### src/rtl/wb_stage.sv
// Writeback stage: merges execute results and in-order load responses onto the regfile write port.
// Optional performance counters are enabled by defining WB_PERF_EN.
module wb_stage #(
    parameter int LDQ_DEPTH = 2,
    parameter int XLEN      = 32
) (
    input  logic            clk,
    input  logic            rst,
    input  logic            ex_valid,
    output logic            ex_ready,
    input  logic [4:0]      ex_rd,
    input  logic [XLEN-1:0] ex_result,
    input  logic            ld_issue_valid,
    output logic            ld_issue_ready,
    input  logic [4:0]      ld_issue_rd,
    input  logic [2:0]      ld_funct3,
    input  logic [1:0]      ld_addr_lo,
    input  logic            mem_rsp_valid,
    input  logic [XLEN-1:0] mem_rsp_data,
    output logic            write,
    output logic [4:0]      writeReg,
    output logic [XLEN-1:0] writeData,
    output logic [31:0]     pending_mask,
    output logic            rsp_err
`ifdef WB_PERF_EN
    ,
    output logic [31:0]     perf_wr_cnt,
    output logic [31:0]     perf_coll_cnt
`endif
);

    localparam int PW = $clog2(LDQ_DEPTH);
    localparam logic [PW-1:0] PTR_ONE = 1;

    logic [4:0]           ldq_rd_q  [LDQ_DEPTH];
    logic [2:0]           ldq_f3_q  [LDQ_DEPTH];
    logic [1:0]           ldq_lo_q  [LDQ_DEPTH];
    logic [LDQ_DEPTH-1:0] ldq_vld_q, ldq_vld_d;
    logic [PW-1:0]        wr_ptr_q, rd_ptr_q;

    logic                 skid_vld_q;
    logic [4:0]           skid_rd_q;
    logic [XLEN-1:0]      skid_data_q;

    logic                 write_q, write_d;
    logic [4:0]           wreg_q, wreg_d;
    logic [XLEN-1:0]      wdata_q, wdata_d;
    logic                 rsp_err_q;

    logic ldq_full, ldq_empty;
    logic ld_push, ld_pop, ex_xfer, skid_fill, skid_drain;
    logic [XLEN-1:0] ld_data, rsp_shift;
    logic [7:0]      rsp_byte;
    logic [15:0]     rsp_half;
    logic [4:0]      head_rd;
    logic [2:0]      head_f3;
    logic [1:0]      head_lo;

    // Circular FIFO: the slot under wr_ptr is occupied only when full, the slot under rd_ptr only when non-empty.
    assign ldq_full  = ldq_vld_q[wr_ptr_q];
    assign ldq_empty = !ldq_vld_q[rd_ptr_q];

    assign ex_ready       = !skid_vld_q;
    assign ld_issue_ready = !ldq_full;

    assign ld_push    = ld_issue_valid && !ldq_full;
    assign ld_pop     = mem_rsp_valid && !ldq_empty;
    assign ex_xfer    = ex_valid && ex_ready;
    assign skid_fill  = ex_xfer && ld_pop;
    assign skid_drain = skid_vld_q && !ld_pop;

    assign head_rd = ldq_rd_q[rd_ptr_q];
    assign head_f3 = ldq_f3_q[rd_ptr_q];
    assign head_lo = ldq_lo_q[rd_ptr_q];

    assign rsp_shift = mem_rsp_data >> {head_lo, 3'b000};
    assign rsp_byte  = rsp_shift[7:0];
    assign rsp_half  = head_lo[1] ? mem_rsp_data[31:16] : mem_rsp_data[15:0];

    always_comb begin
        ld_data = mem_rsp_data;
        case (head_f3)
            3'b000:  ld_data = {{(XLEN-8){rsp_byte[7]}}, rsp_byte};
            3'b100:  ld_data = {{(XLEN-8){1'b0}}, rsp_byte};
            3'b001:  ld_data = {{(XLEN-16){rsp_half[15]}}, rsp_half};
            3'b101:  ld_data = {{(XLEN-16){1'b0}}, rsp_half};
            default: ld_data = mem_rsp_data;
        endcase
    end

    always_comb begin
        ldq_vld_d = ldq_vld_q;
        if (ld_push) ldq_vld_d[wr_ptr_q] = 1'b1;
        if (ld_pop)  ldq_vld_d[rd_ptr_q] = 1'b0;
    end

    // Priority: load response, then skid entry, then a fresh execute transfer.
    always_comb begin
        write_d = 1'b0;
        wreg_d  = wreg_q;
        wdata_d = wdata_q;
        if (ld_pop) begin
            if (head_rd != 5'd0) begin
                write_d = 1'b1;
                wreg_d  = head_rd;
                wdata_d = ld_data;
            end
        end else if (skid_vld_q) begin
            if (skid_rd_q != 5'd0) begin
                write_d = 1'b1;
                wreg_d  = skid_rd_q;
                wdata_d = skid_data_q;
            end
        end else if (ex_xfer) begin
            if (ex_rd != 5'd0) begin
                write_d = 1'b1;
                wreg_d  = ex_rd;
                wdata_d = ex_result;
            end
        end
    end

    always_ff @(posedge clk) begin
        if (rst) begin
            ldq_vld_q   <= '0;
            wr_ptr_q    <= '0;
            rd_ptr_q    <= '0;
            skid_vld_q  <= 1'b0;
            skid_rd_q   <= '0;
            skid_data_q <= '0;
            write_q     <= 1'b0;
            wreg_q      <= '0;
            wdata_q     <= '0;
            rsp_err_q   <= 1'b0;
        end else begin
            ldq_vld_q <= ldq_vld_d;
            if (ld_push) begin
                ldq_rd_q[wr_ptr_q] <= ld_issue_rd;
                ldq_f3_q[wr_ptr_q] <= ld_funct3;
                ldq_lo_q[wr_ptr_q] <= ld_addr_lo;
                wr_ptr_q           <= wr_ptr_q + PTR_ONE;
            end
            if (ld_pop) rd_ptr_q <= rd_ptr_q + PTR_ONE;
            if (skid_fill) begin
                skid_vld_q  <= 1'b1;
                skid_rd_q   <= ex_rd;
                skid_data_q <= ex_result;
            end else if (skid_drain) begin
                skid_vld_q <= 1'b0;
            end
            write_q <= write_d;
            wreg_q  <= wreg_d;
            wdata_q <= wdata_d;
            if (mem_rsp_valid && ldq_empty) rsp_err_q <= 1'b1;
        end
    end

    always_comb begin
        pending_mask = '0;
        for (int i = 0; i < LDQ_DEPTH; i++) begin
            if (ldq_vld_q[i]) pending_mask[ldq_rd_q[i]] = 1'b1;
        end
        pending_mask[0] = 1'b0;
    end

    assign write     = write_q;
    assign writeReg  = wreg_q;
    assign writeData = wdata_q;
    assign rsp_err   = rsp_err_q;

`ifdef WB_PERF_EN
    logic [31:0] perf_wr_q, perf_coll_q;

    always_ff @(posedge clk) begin
        if (rst) begin
            perf_wr_q   <= '0;
            perf_coll_q <= '0;
        end else begin
            if (write_q)   perf_wr_q   <= perf_wr_q + 32'd1;
            if (skid_fill) perf_coll_q <= perf_coll_q + 32'd1;
        end
    end

    assign perf_wr_cnt   = perf_wr_q;
    assign perf_coll_cnt = perf_coll_q;
`endif

endmodule

### config.mk
export PLATFORM = ihp-sg13g2
export DESIGN_NAME = wb_stage
export DESIGN_NICKNAME = d
export VERILOG_FILES = /design/src/rtl/wb_stage.sv
export SDC_FILE = /design/constraint.sdc
export NUM_CORES = 1
export LEC_CHECK = 0
export ABC_AREA = 1
export BUFFER_PORTS_ARGS = -buffer_cell sg13g2_buf_2
export CAP_MARGIN = 40
export CORE_MARGIN = 18
export CORE_UTILIZATION = 50
export CTS_CLUSTER_DIAMETER = 200
export DETAILED_ROUTE_END_ITERATION = 10
export HOLD_SLACK_MARGIN = 0.05
export PLACE_DENSITY = 0.75
export SYNTH_ARGS = -nofsm -noshare
export SYNTH_HDL_FRONTEND = slang
export SYNTH_SLANG_ARGS = --single-unit
### constraint.sdc
create_clock -name clk -period 1.61 [get_ports clk]
set_clock_uncertainty 0.15 [all_clocks]
set_input_delay 0.161 -clock clk [delete_from_list [all_inputs] [get_ports clk]]
set_output_delay 0.161 -clock clk [all_outputs]
set_load 0.005 [all_outputs]
==> flow_summary.toml, run 1 <==
[routing]
drt_iter0_drc = 410
wire_per_inst_um = 23.0
ant_nets = 0
dr.pass1.iters = 4
drt-total-wl_mm = 29.1
avgViaCountPerCell = 5.45
vias = 6900
drcViolationCount = 0

[sta]
finalHoldViolCount = 0
fmax_mhz = 638
maxSlewHeadroom_pct = 82.7
fanout_violations = 1
finalCriticalPeriod_ns = 1.57
worst_slew_pin_slew_ns = 0.434
rsz0062_at_grt = "true"
setup_viol = 0
post-route-period-util_pct = 97.3
drv_slew = 0
setup_slack_ns = 0.0427

[die]
die_h_um = 189
nWellTaps = 0
initial_core_util_pct = 50.7
die_w_um = 189
core_um2 = 23000
pin_count = 157
rows = 40
die_area_um2 = 35600

[placed_design]
place_congestion = 0.536
placed_cells = 1142
hpwl_mm = 22.1
pre_cts_slack_ns = -0.0183
io_buffers = 155

[pwr]
peakVddDrop_mv = 20.7
cellPowerDensity_nw_per_um2 = 484
p_leak_nw = 537

[logic_synthesis]
synth_ff_type = "dfrbpq_1"
ys_ff_latch = 102
syn_inst = 851
syn-cell-area_um2 = 11700
yosysSeqAreaShare_pct = 42.8
ys_warn_count = 1
synth.avg_cell_area_um2 = 13.7
ys_types = 31

[clocking]
cts_tree = "built"
numCtsBuffers = 17
path_clk_slew_ns = 0.03
root_buffer = "buf_8"
clockBufferDepth = 2
cts.sinks = 102
h-tree-depth = 4
clk_latency_ns = 0.30

[worst_hold_path]
min-delay-start = "mem_rsp_data[6]"
hp-class = "in2reg"
hold_depth = 5
min_to = "writeData[6]"

[worst_setup_path]
critPathRequiredTime_ns = 1.30
critPathKind = "reg2out"
worstPathMaxFanout = 6
path_cells = "buf_1, inv_1, nor3_1, nand2_1, o21ai_1, buf_2"
r2r_end = "writeData[16]"
r2r_cells = 13
crit_arrival_ns = 1.26
worst_path_max_delay_cell = "nor3_1"
ff2ff_setup_slack_ns = 0.08
cp_top_family = "simple AND/OR/NAND/NOR gates"
worst-path-buf-inv = 3
start_kind = "register"
endpoint_kind = "primary output"
slowest_delay_ns = 0.26
r2r_start = "rd_ptr_q"

[cells_and_area]
syn2layout_area_growth_pct = 40.7
layout_common_cells = "buf_2, nand2_1, o21ai_1"
nets = 1342
diodes = 0
multi_input_area_um2 = 5490
fillCellCount = 1096
drive_above_1_share_pct = 23.9
regArea_um2 = 5000
final_common_cell = "buf_2"
finalNonFillerCells = 1266

[grt]
grt_max_degree = 17
grtUsageTotal_pct = 10.7
grt_first_pass_wirelength_mm = 44.4
antenna_found_initial = 0
grt_pass1_vias = 6841
grt-ovfl-total = 0

[run]
drv_cap = 0

[status]
status = "complete, but fails checks"
violations = "max-fanout violations"
power by group:
group | internal, mW | switching (mW)
Sequential | 3.82 | 0.137
Combinational | 0.789 | 0.944
Clock | 1.51 | 0.759
state kept, by name (all words and copies together) (netlist names), named ones only:
name	flops
rsp_err	1
ldq_f3_q	6
skid_rd_q	5
rd_ptr_q	1
ldq_rd_q	10
skid_vld_q	1
skid_data_q	32
ldq_vld_q	2
write	1
writeData	32
ldq_lo_q	4
wr_ptr_q	1
writeReg	5
per-layer routing:
| metal | routed length, µm | part of all wire (%) | vias up | global-route usage [%] |
|---|---|---|---|---|
| Metal1 | - | - | 3596 | - |
| Metal2 | 15800 | 54 | 3137 | 27.7 |
| Metal3 | 12200 | 42 | 167 | 16.2 |
| Metal4 | 1210 | 4.1 | 0 | 0.212 |
| Metal5 | 0 | 0 | - | 0 |
repair_timing:
action / CTS / global route
endpoints found under the hold margin: 99 / 0
hold buffers: 82 / 0
pin swaps: 0 / 12
resized for setup: 1 / 42
endpoints found under the setup margin: 8 / 103
setup buffers: 1 / 15
cells in the mapped netlist, types with 3 or more instances:
| cell type | instances | area share (%) |
|---|---|---|
| a21oi_1 | 70 | 5.4 |
| nand2_1 | 167 | 10 |
| nand2b_2 | 20 | 2.5 |
| nor3_1 | 21 | 1.6 |
| buf_1 | 37 | 2.3 |
| nor2b_2 | 21 | 2.3 |
| nor2_1 | 34 | 2.1 |
| o21ai_1 | 114 | 8.9 |
| nand3_1 | 41 | 3.2 |
| nand2b_1 | 10 | 0.78 |
| nand2_2 | 16 | 1.5 |
| buf_2 | 12 | 0.93 |
| dfrbpq_1 | 102 | 43 |
| nor2b_1 | 13 | 1.0 |
| a21oi_2 | 15 | 1.9 |
| nor2_2 | 3 | 0.28 |
| inv_1 | 82 | 3.8 |
| buf_4 | 7 | 0.87 |
| buf_8 | 9 | 1.8 |
| a22oi_1 | 42 | 3.9 |
tightest hold or removal path: cells and delay by family:
family	cells	cell delay, ns
and+or+nand+nor	3	0.17
AOI/OAI and AO/OA	1	0.08
buffers and inverters	1	0.06
worst max-delay path by stage:
stage / to / start / slack [ns] / cells after the start
3_5_place_dp: writeData[16] / register / -0.02 / 10
2_1_floorplan: writeData[14] / ldq_vld_q[1] / 0.24 / 13
3_3_place_gp: writeData[30] / register / 0.04 / 12
6_report: pending_mask[27] / ldq_rd_q[0][3] / 0.04 / 6
4_1_cts: writeData[23] / mem_rsp_valid / 0.004 / 11
5_1_grt: pending_mask[23] / ldq_rd_q[0][2] / -0.09 / 6
cell families (layout without fill, tap and decap cells):
| group | count (synthesis) | count (layout) | share of synthesized area, % |
|---|---|---|---|
| buf+inv | 151 | 465 | 10.4 |
| flops | 102 | 102 | 42.8 |
| compound gates | 245 | 245 | 20.5 |
| other cells | 2 | 103 | 0.124 |
| simple gates | 351 | 351 | 26.2 |
per-stage QoR:
step           setup TNS, ns  hold WS [ns]  area [µm²]  power (mW)  utilization (%)
2_1_floorplan              0         0.116       12400        5.00                -
5_1_grt                -2.00        0.0818       16400        8.28             71.4
3_5_place_dp         -0.0221         0.131       14000        5.46             60.7
3_3_place_gp               0         0.125       14000        5.43             60.7
6_report                   0        0.0693       16400        7.95             71.4
4_1_cts                    0        0.0640       16100        7.87             70.0
layout make-up:
| type | count | area share, % |
|---|---|---|
| clock buffer | 17 | 4.56 |
| clock inverter | 10 | 0.331 |
| inverter | 85 | 2.88 |
| multi-input combinational | 596 | 33.4 |
| sequential | 102 | 30.4 |
| tie | 103 | 4.55 |
| timing repair buffer | 353 | 23.8 |
(Power assumes the default switching activity.)
==> run 2, diff against run 1 <==
--- a/constraint.sdc
+++ b/constraint.sdc
@@ -4,2 +4,2 @@
 set_output_delay 0.161 -clock clk [all_outputs]
-set_load 0.005 [all_outputs]
+set_load 0.05 [all_outputs]
==> run 2 against run 1 <==
Effect of this change: the flow still finishes with violations (max-fanout violations); total power rose by 2.7%; first-iteration DRC count fell by 0.49%; fmax rose by 1.9%; via count rose by 0.84%; combinational power rose by 12%; sequential cell count did not move; sequential share of layout area rose by 0.089 points; final cell count fell by 0.32%; clock-buffer cell count did not move; die area did not move; critical path type unchanged.
==> flow_summary.toml, run 2 (same netlist as run 1, synthesis figures left out) <==
[pwr]
p_leak_nw = 534
combPwrFrac_pct = 23.6
cellPowerDensity_nw_per_um2 = 499
peakVddDrop_mv = 8.65
p_switching_mw = 2.07
intPower_mw = 6.10
power_frac_clock_pct = 27.8
power_frac_seq_pct = 48.5
swShare_pct = 25.3

[grt]
grtUsageTotal_pct = 10.9
grt_max_degree = 17
antenna_found_initial = 0
grt_first_pass_wirelength_mm = 45.0
grt_pass1_vias = 6823
grt-ovfl-total = 0

[die]
die_area_um2 = 35600
core_um2 = 23000
die_w_um = 189
die_h_um = 189
rows = 40
pin_count = 157
initial_core_util_pct = 50.7
nWellTaps = 0

[sta]
worst_slew_pin_slew_ns = 0.414
fanout_violations = 1
fmax_mhz = 650
maxSlewHeadroom_pct = 83.5
drv_slew = 0
post-route-period-util_pct = 95.5
finalCriticalPeriod_ns = 1.54
finalHoldViolCount = 0
setup_viol = 0

[worst_setup_path]
cp_top_family = "buffers and inverters"
worstPathMaxFanout = 6
worst_path_max_delay_cell = "dfrbpq_1"
critPathKind = "reg2out"
slowest_delay_ns = 0.23
endpoint_kind = "primary output"
crit_arrival_ns = 1.23
start_kind = "register"
worst-path-buf-inv = 3
critPathRequiredTime_ns = 1.30
path_cells = "inv_1, buf_1, nand3_1, o21ai_1, buf_2"

[routing]
drt_iter0_drc = 408
wire_per_inst_um = 23.3
ant_nets = 0
dr.pass1.iters = 5
avgViaCountPerCell = 5.51
vias = 6958
drt-total-wl_mm = 29.4
drcViolationCount = 0

[clocking]
clockBufferDepth = 2
numCtsBuffers = 17
clk_latency_ns = 0.30
cts_tree = "built"
root_buffer = "buf_8"
h-tree-depth = 4
cts.sinks = 102
path_clk_slew_ns = 0.03

[cells_and_area]
syn2layout_area_growth_pct = 40.3
design_area_um2 = 16400
final_common_cell = "buf_2"
fillCellCount = 1124
drive_above_1_share_pct = 25.0
diodes = 0
fin_util_pct = 71.2
nets = 1338
layout_common_cells = "buf_2, nand2_1, o21ai_1"

[placed_design]
hpwl_mm = 22.1
place_congestion = 0.537
io_buffers = 155
place_area_um2 = 13900

[status]
status = "complete, but fails checks"
violations = "max-fanout violations"

[worst_hold_path]
hp-class = "in2reg"

[run]
drv_cap = 0
==> run 2: cell types whose count changed in the layout (fill, tap and decap cells not counted), moves of 3 or more <==
cell,change
buf_2,+7
buf_4,+3
nor3_2,+7
buf_1,-11
inv_1,-3
inv_2,+3
nor3_1,-7
==> run 2: power by group through the flow <==
| stage | registers [mW] | clock network (mW) | logic (mW) |
|---|---|---|---|
| after detailed placement | 3.98 | 0 | 1.70 |
| after floorplan | 4.10 | 0 | 1.12 |
| final | 3.96 | 2.27 | 1.93 |
| after CTS | 3.95 | 2.31 | 1.84 |
| after global placement | 3.98 | 0 | 1.67 |
| after global routing | 3.99 | 2.40 | 2.11 |
==> run 2: final timing paths <==
path | from | to | slack, ns | cells after the start
setup / recovery | ldq_rd_q[1][3] | pending_mask[6] | 0.07 | 5
hold / removal | mem_rsp_data[13] | writeData[13] | 0.07 | 5
setup reg to reg | rd_ptr_q | register | 0.09 | 6
hold reg to reg | skid_data_q[30] | skid_data_q[30] | 0.14 | 2
==> run 2: worst reg2reg max path, stage by stage (launching register included) <==
cell and delay [ns]:
dfrbpq_2 0.20, inv_4 0.03, nand3_1 0.09, dlygate4sd3_1 0.41
buf_1 0.09, a21oi_1 0.07, dlygate4sd3_1 0.36
==> run 2: area by class of cell <==
class	count	area, µm²	area share [%]
multi-input combinational	596	5520	33.7
sequential	102	5000	30.5
timing repair buffer	349	3830	23.4
clock buffer	17	749	4.57
clock inverter	10	54.4	0.332
tie	103	748	4.56
inverter	85	479	2.92
==> run 2: routing by layer <==
layer / part of all wire (%) / up-vias / GRT usage, % / wire length (µm)
Metal5: 0.024 / - / 0 / 7
Metal4: 5.4 / 3 / 0.462 / 1590
Metal3: 41 / 230 / 16.0 / 12100
Metal2: 54 / 3137 / 28.6 / 15800
Metal1: - / 3588 / - / -
==> run 2: timing repair <==
item                                    4_1_cts  5_1_grt
gates resized for setup                       4       43
setup buffers                                 2       11
hold endpoints to repair                     97        0
pin swaps                                     1        8
endpoints found under the setup margin       42      103
hold buffers                                 81        0
==> run 2: stage by stage <==
stage / power (mW) / setup slack (ns) / cells / setup TNS, ns / hold WS (ns)
global placement: 5.65 / 0.0219 / 1141 / 0 / 0.126
finish: 8.17 / 0.0726 / 1262 / 0 / 0.0725
floorplan: 5.22 / 0.227 / 952 / 0 / 0.116
CTS: 8.09 / 0.000438 / 1251 / 0 / 0.0537
detailed placement: 5.68 / -0.0278 / 1141 / -0.132 / 0.129
global route: 8.50 / -0.0134 / 1262 / -0.0390 / 0.0914
==> run 3, diff against run 2 <==
- BUFFER_PORTS_ARGS: -buffer_cell sg13g2_buf_2 -> not set
- DONT_BUFFER_PORTS: not set -> 1
- PLACE_DENSITY: 0.75 -> 0.67
==> run 3 against run 2 <==
Effect of this change: the flow still finishes with violations (max-fanout violations); total power decreased by 2.2%; die area unchanged; combinational power decreased by 19%; fmax decreased by 0.44%; sequential cell count unchanged; hold slack got worse by 0.011 ns; critical path type is now in2reg; critical endpoint is now rd_ptr_q; largest power group unchanged.
==> flow_summary.toml, run 3 (same netlist as run 1, synthesis figures left out) <==
[clocking]
root_buffer = "buf_8"
cts.sinks = 102
clk_latency_ns = 0.31
path_clk_slew_ns = 0.03
h-tree-depth = 4
cts_tree = "built"
clockBufferDepth = 2
numCtsBuffers = 17

[die]
core_um2 = 23000
rows = 40
die_area_um2 = 35600
nWellTaps = 0
die_h_um = 189
die_w_um = 189
pin_count = 157
initial_core_util_pct = 50.7

[cells_and_area]
drive_above_1_share_pct = 16.1
nets = 1225
design_area_um2 = 15300
finalNonFillerCells = 1149
diodes = 0
syn2layout_area_growth_pct = 31.0
layout_common_cells = "nand2_1, o21ai_1, tiehi"
fillCellCount = 1177
final_common_cell = "nand2_1"

[worst_setup_path]
path_cells = "dlygate4sd3_1, nand3_1, buf_1, buf_1, buf_1, buf_1, buf_1, buf_1, a21oi_1, dlygate4sd3_1"
r2r_end = "rd_ptr_q"
r2r_cells = 10
worstPathMaxFanout = 3
crit_top_cell = "buf_1"
critPathKind = "in2reg"
crit_arrival_ns = 1.58
start_kind = "primary input"
critPathRequiredTime_ns = 1.64
worst_path_max_delay_cell = "dlygate4sd3_1"
worstSetupStartpoint = "mem_rsp_valid"
slowest_delay_ns = 0.38
ff2ff_setup_slack_ns = 0.08
r2r_start = "rd_ptr_q"
endpoint_kind = "register"

[grt]
grt_first_pass_wirelength_mm = 43.4
grt_max_degree = 17
antenna_found_initial = 0
grtUsageTotal_pct = 10.7
grt-ovfl-total = 0
grt_pass1_vias = 6451

[routing]
ant_nets = 0
dr.pass1.iters = 5
drt-total-wl_mm = 28.9
wire_per_inst_um = 25.2
drcViolationCount = 0
avgViaCountPerCell = 5.68
vias = 6523
drt_iter0_drc = 444

[sta]
fanout_violations = 1
hold_ws_ns = 0.0613
setup_viol = 0
setup_tns_ns = 0
finalCriticalPeriod_ns = 1.54
finalHoldViolCount = 0
drv_slew = 0
fmax_mhz = 648
maxSlewHeadroom_pct = 87.3
worst_slew_pin_slew_ns = 0.318
post-route-period-util_pct = 95.9

[placed_design]
place_congestion = 0.548
hpwl_mm = 21.5
placed_cells = 1021
place_area_um2 = 12800
io_buffers = 0

[pwr]
cellPowerDensity_nw_per_um2 = 522
p_leak_nw = 584
peakVddDrop_mv = 9.99

[status]
violations = "max-fanout violations"
status = "complete, but fails checks"

[worst_hold_path]
hp-class = "in2reg"
min_to = "writeData[8]"
min-delay-start = "mem_rsp_data[8]"
hold_depth = 6

[run]
drv_cap = 0
==> run 3: repair_timing <==
action	4_1_cts	5_1_grt
hold endpoints to repair	102	0
setup buffers	2	14
endpoints found under the setup margin	36	94
pin swaps	1	6
gates resized for setup	30	44
hold buffers	84	0
==> run 3: layer usage <==
| layer | vias to the layer above | GRT usage (%) | part of all wire, % | wire length, µm |
|---|---|---|---|---|
| Metal1 | 3368 | - | - | - |
| Metal2 | 2949 | 27.3 | 53 | 15300 |
| Metal3 | 202 | 16.3 | 42 | 12200 |
| Metal4 | 4 | 0.500 | 5.1 | 1470 |
| Metal5 | - | 0 | 0.031 | 9 |
==> run 3: through the flow <==
stage	util, %	power [mW]	worst slack, ns
2_1_floorplan	-	5.22	0.227
3_3_place_gp	55.5	5.49	0.0202
3_5_place_dp	55.5	5.50	-0.0125
4_1_cts	65.3	7.95	-0.0172
5_1_grt	66.5	8.33	-0.0283
6_report	66.5	7.99	0.0657
==> run 3: area by class of cell <==
cell class	count	area, µm²	area share [%]
Clock inverter	10	54.4	0.356
Timing Repair Buffer	236	2750	18.0
Tie cell	103	748	4.89
Clock buffer	17	749	4.90
Sequential cell	102	5000	32.7
Multi-Input combinational cell	596	5510	36.0
Inverter	85	481	3.14
==> run 3: worst max-delay path by stage <==
| stage | to | slack, ns |
|---|---|---|
| 4_1_cts | pending_mask[12] | -0.02 |
| 2_1_floorplan | writeData[14] | 0.23 |
| 3_5_place_dp | writeData[23] | -0.01 |
| 5_1_grt | pending_mask[20] | -0.03 |
| 6_report | rd_ptr_q | 0.07 |
| 3_3_place_gp | writeData[31] | 0.02 |
==> run 3: power by group <==
part | internal [mW] | total (mW) | switching, mW
Clock | 1.51 | 2.27 | 0.763
Sequential | 3.82 | 4.15 | 0.331
Combinational | 0.647 | 1.57 | 0.918
==> run 3: worst max-delay path: cells and delay by family <==
family | cells | cell delay (ns)
buffers and inverters | 8 | 1.21
AND/OR/NAND/NOR | 1 | 0.13
AO/OA/AOI/OAI | 1 | 0.07
